$ cat src/rtl/regfile_wr_arbiter.sv
// rtl/regfile_wr_arbiter.sv - round-robin arbiter for the register-file write port; illegal addresses raise ERR.
// Optional macro WRARB_LOCK_EN adds the LOCK input for locked bursts.
module regfile_wr_arbiter #(
  parameter int NREQ  = 3,
  parameter int AW    = 3,
  parameter int DW    = 15,
  parameter int DEPTH = 7
) (
  input  logic               clk,
  input  logic               rst,
  input  logic [NREQ-1:0]    REQ,
  input  logic [NREQ*AW-1:0] REQ_WA,
  input  logic [NREQ*DW-1:0] REQ_WD,
`ifdef WRARB_LOCK_EN
  input  logic [NREQ-1:0]    LOCK,
`endif
  output logic [NREQ-1:0]    GNT,
  output logic [AW-1:0]      WA,
  output logic [DW-1:0]      WD,
  output logic               WE,
  output logic               ERR,
  output logic [2:0]         ERR_ID
);

  localparam logic [AW:0] depth_c = (AW+1)'(DEPTH);
  localparam logic [2:0]  last_c  = 3'(NREQ-1);

  logic [2:0]      ptr;
  logic [NREQ-1:0] gnt_c;
  logic [2:0]      gnt_idx;
  logic            found;
  logic [AW-1:0]   wa_sel;
  logic [DW-1:0]   wd_sel;
  logic            lock_sel;
  logic            legal;

  // Search offsets from ptr upward; the first requesting slot wins.
  always_comb begin
    gnt_c    = '0;
    gnt_idx  = 3'd0;
    found    = 1'b0;
    wa_sel   = '0;
    wd_sel   = '0;
    lock_sel = 1'b0;
    for (int off = 0; off < NREQ; off++) begin
      for (int j = 0; j < NREQ; j++) begin
        if (!found && REQ[j] && (((int'(ptr) + off) % NREQ) == j)) begin
          found    = 1'b1;
          gnt_c[j] = 1'b1;
          gnt_idx  = 3'(j);
          wa_sel   = REQ_WA[j*AW +: AW];
          wd_sel   = REQ_WD[j*DW +: DW];
`ifdef WRARB_LOCK_EN
          lock_sel = LOCK[j];
`else
          lock_sel = 1'b0;
`endif
        end
      end
    end
  end

  assign GNT   = rst ? '0 : gnt_c;
  assign legal = ({1'b0, wa_sel} < depth_c);

  always_ff @(posedge clk or posedge rst) begin
    if (rst) begin
      ptr    <= 3'd0;
      WE     <= 1'b0;
      WA     <= '0;
      WD     <= '0;
      ERR    <= 1'b0;
      ERR_ID <= 3'd0;
    end else begin
      WE  <= 1'b0;
      ERR <= 1'b0;
      if (found) begin
        // A locked transfer keeps the winner at the head of the search order.
        if (lock_sel)
          ptr <= gnt_idx;
        else
          ptr <= (gnt_idx == last_c) ? 3'd0 : gnt_idx + 3'd1;
        if (legal) begin
          WE <= 1'b1;
          WA <= wa_sel;
          WD <= wd_sel;
        end else begin
          ERR    <= 1'b1;
          ERR_ID <= gnt_idx;
        end
      end
    end
  end

endmodule

$ cat config.mk
export PLATFORM = asap7
export DESIGN_NAME = regfile_wr_arbiter
export DESIGN_NICKNAME = d
export VERILOG_FILES = /design/src/rtl/regfile_wr_arbiter.sv
export SDC_FILE = /design/constraint.sdc
export NUM_CORES = 1
export LEC_CHECK = 0
export BUFFER_PORTS_ARGS = -buffer_cell BUFx2_ASAP7_75t_R
export CORE_ASPECT_RATIO = 0.75
export CORE_MARGIN = 3
export CORE_UTILIZATION = 30
export CORNER = TC
export CTS_CLUSTER_SIZE = 14
export DETAILED_ROUTE_END_ITERATION = 8
export MAX_ROUTING_LAYER = M5
export PLACE_DENSITY = 0.56
export SYNTH_ARGS = -nofsm -noshare
export SYNTH_HDL_FRONTEND = slang
export SYNTH_SLANG_ARGS = --single-unit
$ cat constraint.sdc
# times in ps, capacitances in fF
create_clock -name clk -period 405 [get_ports clk]
set_input_delay 0 -clock clk [delete_from_list [all_inputs] [get_ports clk]]
set_output_delay 0 -clock clk [all_outputs]
set_load 1 [all_outputs]
==> impl_metrics.yaml, run 1 <==
run_status:
  status: "finished clean"
route:
  drt-initial-drc-count: 33
  wl_um: 835
  drcViolationCount: 0
  vias: 2298
  post_drt_via_cell_ratio: 6.33
  antenna_left: 0
  drtPass1Iterations: 4
  avgRoutedWirePerCell_um: 2.30
synthesis:
  ys_seq_area_share_pct: 36.9
  synth_cell_types: 34
  synth_top_area_share_pct: 36.9
  netlist_top_cells_count: "INVx1 (30), DFFASRHQNx1 (24), OA21x2 (16), AO222x2 (15), OR4x1 (15)"
  synth-main-ff-cell: "DFFASRHQNx1"
  syn_avg_cell_area_um2: 0.140
  post-synth-top-count-cell: "INVx1"
  yosysTopAreaCell: "DFFASRHQNx1"
  yosysWarnings: 1
  ys_seq_elements: 24
  synthArstFlopShare_pct: 100
  yosys-top-cells-area: "DFFASRHQNx1 (37%), AO222x2 (11%), OA21x2 (6.6%)"
  synth.cell_area_um2: 24.6
  synthCells: 176
placement:
  detailed_place_hpwl_um: 672
  placedInstanceArea_um2: 31.8
  dpl_worst_slack_ps: 73.2
  gp_congestion: 0.592
  port_buffers: 83
cells_and_area:
  nFillCells: 424
  layout.nets: 367
  register_area_um2: 9.10
  final_area_um2: 34.6
  final_util_pct: 43.9
  antenna_cells: 0
  multi_input_area_um2: 12.4
  area_growth_pct: 40.6
  drive_above_1_share_pct: 56.4
timing:
  max_freq_ghz: 2.93
  fin_worst_skew_ps: 3.56
  hold_violations: 0
  timing.final.crit_share_pct: 84.2
  setup_viol_count_final: 0
  fin_crit_ps: 341
  max_slew_margin_pct: 59.2
  max_slew.worst_pin.slew_ps: 131
  rsz0062_at_grt: "false"
  fin_ws_ps: 64.2
  slew_violations: 0
  fin_setup_tns_ps: 0
power_and_ir_drop:
  intPower_w: 0.000155
  p_clk_share_pct: 15.4
  combPwrFrac_pct: 49.1
  irDropWorstVdd_mv: 1.88
  p_sw_w: 0.0000850
  seq_power_share_pct: 35.5
  power.density_mw_per_mm2: 6940
  power.leakage_nw: 23.5
  swShare_pct: 35.4
critical_path:
  cp-start-kind: "flip-flop"
  crit_required_ps: 405
  path_max_fanout: 17
  crit_arrival_ps: 341
  worst-setup-path-type: "reg -> out"
  end_kind: "output pin"
  r2r_cells: 6
floorplan:
  pin_count: 85
  coreArea_um2: 78.8
  die_w_um: 16.5
  core.rowCount: 28
  die_area_um2: 228
  chipHeight_um: 13.8
  start_util_pct: 31.3
min_path:
  hold_depth: 4
  hold_path_class: "in -> reg"
global_routing:
  grt.total_usage_pct: 5.65
  first_global_vias: 2169
  grt_pass1_wl_mm: 1.26
  grt_max_degree: 19
  grt-ovfl-total: 0
clock_network:
  worstSkewPairLatency_ps: 49
  cts_root_buffer: "BUFx2"
  cts_setup_buffers: 0
  cts_tree: "built"
  cts_sinks: 24
  clk_pin_slew_ps: 42
  h-tree-depth: 1
  numCtsBuffers: 3
  clock_path_buffers: 2
job:
  max_cap_violations: 0
power by group through the flow:
stage / clock, W / combinational [W] / sequential, W
4_1_cts: 0.0000373 / 0.000120 / 0.0000854
5_1_grt: 0.0000392 / 0.000126 / 0.0000863
3_3_place_gp: 0 / 0.000109 / 0.0000876
6_report: 0.0000370 / 0.000118 / 0.0000854
3_5_place_dp: 0 / 0.000110 / 0.0000877
2_1_floorplan: 0 / 0.0000824 / 0.0000851
layout by cell type (no fill, tap or decap):
master / instances
TIELOx1: 1
DFFASRHQNx1: 24
NAND3x2: 2
TIEHIx1: 24
OA21x2: 16
NOR2x1: 3
AO21x1: 9
AND2x2: 3
AO32x2: 1
NAND2x1: 7
AO221x1: 1
OR3x1: 7
AO31x2: 1
AND4x2: 5
OR4x1: 15
INVx5: 1
OR3x2: 2
BUFx8: 1
XNOR2x2: 1
INVx1: 30
OR2x2: 1
OA211x2: 1
AO222x2: 15
OR4x2: 1
AO221x2: 1
BUFx3: 1
INVx2: 1
AOI211x1: 1
BUFx2: 119
AOI21x1: 5
NAND3x1: 2
AND4x1: 1
AND3x1: 4
final timing paths:
kind / start / endpoint / slack [ps]
max: ptr[1]$_DFFE_PP0P_ / GNT[2] / 64
min: REQ_WD[15] / WD[0]$_DFFE_PP0P_ / 7
max reg2reg: ptr[0]$_DFFE_PP0P_ / WD[2]$_DFFE_PP0P_ / 65
min reg2reg: WA[1]$_DFFE_PP0P_ / WA[1]$_DFFE_PP0P_ / 56
max in group asynchronous: rst / WD[1]$_DFFE_PP0P_ / 365
min in group asynchronous: rst / ERR_ID[1]$_DFFE_PP0P_ / 11
metrics by stage:
stage	power, W	hold WS [ps]	std cells
detailed placement	0.000197	21.0	326
global route	0.000252	5.49	363
finish	0.000240	7.43	363
CTS	0.000243	8.00	363
global placement	0.000197	20.3	326
floorplan	0.000167	29.3	199
state kept, by name (all words and copies together) (netlist names):
name,count
WD,15
ERR,1
WE,1
ptr,2
ERR_ID,2
WA,3
worst max-delay path, stage by stage, from the launching register on:
cell and delay [ps]:
DFFASRHQNx1 102, INVx5 22, OR3x1 40, AOI21x1 64, AND2x2 39, BUFx2 19
repair_timing:
action | in CTS | in global routing
endpoints found under the hold margin | 22 | 0
hold buffers | 33 | 0
gates resized for setup | 0 | 0
setup endpoints to repair | 0 | 0
final cells by class:
type                       count  area share, %
clock buffer                   4           1.14
inverter                      32           4.25
multi-input combinational    105           35.8
sequential                    24           26.3
tap                           56           4.72
tie                           25           3.16
timing repair buffer         117           24.7
metal layers:
metal	routed length, µm	global-route usage [%]
M2	317	9.40
M3	334	7.49
M4	123	2.93
M5	59	1.65
M6	0	-
M7	0	-
cell families (layout without fill, tap and decap cells):
group,Yosys count,count (layout),synth area share [%]
buffers and inverters,45,153,12.4
other,2,25,0.355
DFF,24,24,36.9
and+or+nand+nor,53,53,22.9
AOI/OAI and AO/OA,51,51,26.8
xor gates and xnor gates,1,1,0.651
No activity file was read; power rests on OpenSTA's default activity.
==> inputs of run 2 (changes only) <==
==> constraint.sdc (replaced) <==
# times in ps, capacitances in fF
create_clock -name clk -period 355 [get_ports clk]
set_input_delay 0 -clock clk [delete_from_list [all_inputs] [get_ports clk]]
set_output_delay 0 -clock clk [all_outputs]
set_load 1 [all_outputs]
==> impl_metrics.yaml, run 2 (synthesized netlist as in run 1, its figures left out) <==
floorplan:
  start_util_pct: 31.3
  die_w_um: 16.5
  coreArea_um2: 78.8
  core.rowCount: 28
  die_area_um2: 228
  pin_count: 85
  chipHeight_um: 13.8
route:
  wl_um: 839
  drcViolationCount: 0
  vias: 2257
  drtPass1Iterations: 4
  drt-initial-drc-count: 67
  avgRoutedWirePerCell_um: 2.29
  antenna_left: 0
  post_drt_via_cell_ratio: 6.17
clock_network:
  clk_pin_slew_ps: 38
  clock_path_buffers: 2
  cts_root_buffer: "BUFx2"
  cts_setup_buffers: 0
  cts_tree: "built"
  numCtsBuffers: 3
  cts_sinks: 24
  worstSkewPairLatency_ps: 48
  h-tree-depth: 1
timing:
  fin_setup_tns_ps: 0
  max_freq_ghz: 3.00
  setup_viol_count_final: 0
  rsz0062_at_grt: "false"
  max_slew_margin_pct: 63.0
  timing.final.crit_share_pct: 94.0
  hold_violations: 0
  fin_crit_ps: 334
  whs_ps: 8.58
  fin_worst_skew_ps: 3.52
  slew_violations: 0
  max_slew.worst_pin.slew_ps: 118
cells_and_area:
  register_area_um2: 9.10
  nFillCells: 429
  multi_input_area_um2: 12.4
  largestRegisters: "WD x15, WA x3"
  largest_reg_flops: 15
  area_growth_pct: 41.6
  layout_common_cells: "BUFx2 (119), INVx1 (30), DFFASRHQNx1 (24), TIEHIx1 (24), OA21x2 (16)"
  final_area_um2: 34.9
  mostFrequentLayoutCell: "BUFx2"
  final_util_pct: 44.3
  antenna_cells: 0
  top_register: "WD"
  drive_above_1_share_pct: 56.8
  layout.nets: 370
global_routing:
  first_global_vias: 2174
  grt_pass1_wl_mm: 1.27
  grt.total_usage_pct: 5.71
  grt-ovfl-total: 0
  grt_max_degree: 20
critical_path:
  r2r_start: "ptr[0]$_DFFE_PP0P_"
  reg2reg_slack_ps: 21
  crit_arrival_ps: 368
  r2r_cells: 6
  worst-setup-path-type: "reg -> reg"
  crit_end: "WD[2]$_DFFE_PP0P_"
  crit_required_ps: 389
  r2r-end: "WD[2]$_DFFE_PP0P_"
  cp-start-kind: "flip-flop"
  path_max_fanout: 16
  end_kind: "flip-flop"
  startpoint: "ptr[0]$_DFFE_PP0P_"
placement:
  detailed_place_hpwl_um: 665
  placedInstanceArea_um2: 32.1
  port_buffers: 83
  gp_congestion: 0.604
min_path:
  hold_path_class: "in -> async"
power_and_ir_drop:
  power.density_mw_per_mm2: 7880
  irDropWorstVdd_mv: 2.32
  power.leakage_nw: 23.9
run_status:
  status: "finished clean"
job:
  max_cap_violations: 0
==> run 2: cell count changes in the layout (fill, tap and decap cells not counted), sizes merged <==
cell and delta:
BUF +3
==> run 2: critical path, stage by stage, from the launching register on <==
cell and delay, ps:
DFFASRHQNx1 92, BUFx3 36, AND3x1 25, OR3x1 38
NAND3x1 29, AO32x2 60, OA21x2 34
==> run 2: worst min-delay path by stage <==
stage / from / to / slack (ps) / depth (start not counted)
floorplan: rst / ERR$_DFF_PP0_ / 29 / 1
global placement: rst / ERR$_DFF_PP0_ / 18 / 2
detailed placement: rst / ERR_ID[1]$_DFFE_PP0P_ / 18 / 2
CTS: REQ_WD[28] / WD[13]$_DFFE_PP0P_ / 8 / 4
global route: REQ_WD[15] / WD[0]$_DFFE_PP0P_ / 7 / 4
finish: rst / ERR_ID[1]$_DFFE_PP0P_ / 9 / 5
==> run 2: final cells by class <==
cell class	count	area share (%)
Clock buffer	4	1.13
Tie cell	25	3.14
Multi-Input combinational cell	105	35.5
Timing Repair Buffer	120	25.3
Sequential cell	24	26.1
Inverter	32	4.22
Tap cell	56	4.68
==> run 2: report_power, final <==
| group | internal, W | switching, W | total [W] |
|---|---|---|---|
| clock network | 0.0000182 | 0.0000231 | 0.0000413 |
| registers | 0.0000896 | 0.00000692 | 0.0000965 |
| logic | 0.0000707 | 0.0000664 | 0.000137 |
| total | 0.000178 | 0.0000964 | 0.000275 |
==> run 2: timing repair <==
item	in CTS	in global routing
hold buffers	33	0
endpoints found under the setup margin	0	0
gates resized for setup	0	0
hold endpoints to repair	21	0
==> run 2: metal layers <==
metal	up-vias	wire (µm)	track usage (%)	part of all wire, %
M4	45	107	2.83	13
M5	0	79	2.20	9.4
M2	1184	325	9.67	39
M3	140	327	7.12	39
M6	0	0	-	0
M1	888	-	-	-
M7	-	0	-	0
==> run 2: metrics by stage <==
stage | power, W | instances | setup slack, ps
6_report | 0.000275 | 366 | 21.4
5_1_grt | 0.000289 | 366 | 15.2
4_1_cts | 0.000279 | 366 | 24.5
3_5_place_dp | 0.000227 | 329 | 32.2
3_3_place_gp | 0.000227 | 329 | 36.6
2_1_floorplan | 0.000191 | 199 | 61.8
==> inputs of run 3 (changes only) <==
==> constraint.sdc (replaced) <==
# times in ps, capacitances in fF
create_clock -name clk -period 425 [get_ports clk]
set_input_delay 0 -clock clk [delete_from_list [all_inputs] [get_ports clk]]
set_output_delay 0 -clock clk [all_outputs]
set_load 1 [all_outputs]
==> impl_metrics.yaml, run 3 (synthesized netlist as in run 1, its figures left out) <==
min_path:
  hold_path_class: "in -> reg"
timing:
  slew_violations: 0
  fin_worst_skew_ps: 3.18
  rsz0062_at_grt: "false"
  max_slew.worst_pin.slew_ps: 131
  fin_crit_ps: 341
  setup_viol_count_final: 0
  max_slew_margin_pct: 58.9
  hold_violations: 0
  max_freq_ghz: 2.93
  fin_setup_tns_ps: 0
  timing.final.crit_share_pct: 80.2
critical_path:
  cp-start-kind: "flip-flop"
  worst-setup-path-type: "reg -> out"
  path_cells: "INVx5 > OR3x1 > AOI21x1 > AND2x2 > BUFx2"
  cpPeakStageDelay_ps: 101
  crit_arrival_ps: 341
  path_max_fanout: 17
  end_kind: "output pin"
  critPathSlowestCell: "DFFASRHQNx1"
  crit_required_ps: 425
power_and_ir_drop:
  p_total_w: 0.000222
  power.density_mw_per_mm2: 6450
  swShare_pct: 36.6
  intPower_w: 0.000141
  seq_power_share_pct: 36.6
  p_sw_w: 0.0000813
  combPwrFrac_pct: 50.4
  irDropWorstVdd_mv: 1.70
  power.leakage_nw: 23.3
  p_clk_share_pct: 13.0
placement:
  gp_congestion: 0.590
  port_buffers: 83
  dpl.cell_count: 326
  detailed_place_hpwl_um: 656
clock_network:
  numCtsBuffers: 3
  h-tree-depth: 1
  cts_setup_buffers: 0
  cts_sinks: 24
  cts_tree: "built"
  clock_path_buffers: 2
  clk_pin_slew_ps: 43
  cts_root_buffer: "BUFx2"
  cts_resized: 0
  worstSkewPairLatency_ps: 49
cells_and_area:
  largestRegisters: "WD x15, WA x3"
  largest_reg_flops: 15
  mostFrequentLayoutCell: "BUFx2"
  area_growth_pct: 39.8
  layout_common_cells: "BUFx2 (118), INVx1 (30), DFFASRHQNx1 (24), TIEHIx1 (24), OA21x2 (16)"
  drive_above_1_share_pct: 56.2
  post_layout_nonfiller_instances: 362
  layout.nets: 366
  top_register: "WD"
  antenna_cells: 0
global_routing:
  grt_pass1_wl_mm: 1.23
  first_global_vias: 2104
  grt_max_degree: 28
  grt.total_usage_pct: 5.52
  grt-ovfl-total: 0
floorplan:
  die_area_um2: 228
  core.rowCount: 28
  die_w_um: 16.5
  start_util_pct: 31.3
  pin_count: 85
  chipHeight_um: 13.8
  coreArea_um2: 78.8
route:
  post_drt_via_cell_ratio: 6.29
  drt-initial-drc-count: 95
  wl_um: 830
  drt-m2-wl_um: 319
  antenna_left: 0
  avgRoutedWirePerCell_um: 2.29
  m4_length_um: 116
  drcViolationCount: 0
  wl_m3_um: 318
  vias: 2276
  drtPass1Iterations: 4
job:
  max_cap_violations: 0
run_status:
  status: "finished clean"
[run 3: what timing repair did]
action                                 4_1_cts  5_1_grt
hold buffers                                32        0
endpoints found under the hold margin       39        0
setup endpoints to repair                    0        0
[run 3: final cells by class]
| type | count | area (µm²) |
|---|---|---|
| Clock buffer | 3 | 0.219 |
| Tie cell | 25 | 1.09 |
| Fill cell | 433 | 44.4 |
| Sequential cell | 24 | 9.10 |
| Clock inverter | 1 | 0.0729 |
| Inverter | 32 | 1.47 |
| Timing Repair Buffer | 116 | 8.47 |
| Tap cell | 56 | 1.63 |
| Multi-Input combinational cell | 105 | 12.4 |
[run 3: worst paths after layout]
check / from / end / slack, ps / cells past startpoint
worst min register to register: WA[0]$_DFFE_PP0P_ / WA[0]$_DFFE_PP0P_ / 57 / 1
max in group asynchronous: rst / WD[3]$_DFFE_PP0P_ / 389 / 5
worst max register to register: ptr[1]$_DFFE_PP0P_ / WD[1]$_DFFE_PP0P_ / 86 / 6
worst min-delay path: REQ_WD[15] / WD[0]$_DFFE_PP0P_ / 7 / 4
min in group asynchronous: rst / WD[10]$_DFFE_PP0P_ / 8 / 5
worst max-delay path: ptr[1]$_DFFE_PP0P_ / GNT[2] / 84 / 5
[run 3: worst max-delay path: cells and delay by family, from the launching register on]
kind,cells,cell delay [ps]
AO/OA/AOI/OAI,1,65
buffers and inverters,2,41
flip-flops,1,101
AND/OR/NAND/NOR,2,79
[run 3: through the flow]
step | hold WS (ps) | util [%] | instance area (µm²) | setup slack (ps)
4_1_cts | 6.04 | 43.7 | 34.4 | 83.1
6_report | 6.84 | 43.7 | 34.4 | 84.0
2_1_floorplan | 29.3 | - | 25.6 | 132
5_1_grt | 3.73 | 43.7 | 34.4 | 68.7
3_3_place_gp | 36.3 | 40.4 | 31.8 | 95.7
3_5_place_dp | 35.4 | 40.4 | 31.8 | 95.2
[run 3: layer usage]
metal  up-vias  share of wire [%]  track usage (%)
M1         879                  -                -
M2        1173                 38             9.32
M6           0                  0                -
M7           -                  0                -
M3         167                 38             7.07
M5           0                9.2             1.93
M4          57                 14             2.73
[run 3: power by group through the flow]
stage | Combinational (W) | Sequential (W) | Clock (W)
detailed placement | 0.000104 | 0.0000837 | 0
global route | 0.000120 | 0.0000822 | 0.0000309
global placement | 0.000104 | 0.0000835 | 0
floorplan | 0.0000785 | 0.0000811 | 0
CTS | 0.000114 | 0.0000815 | 0.0000294
finish | 0.000112 | 0.0000814 | 0.0000288
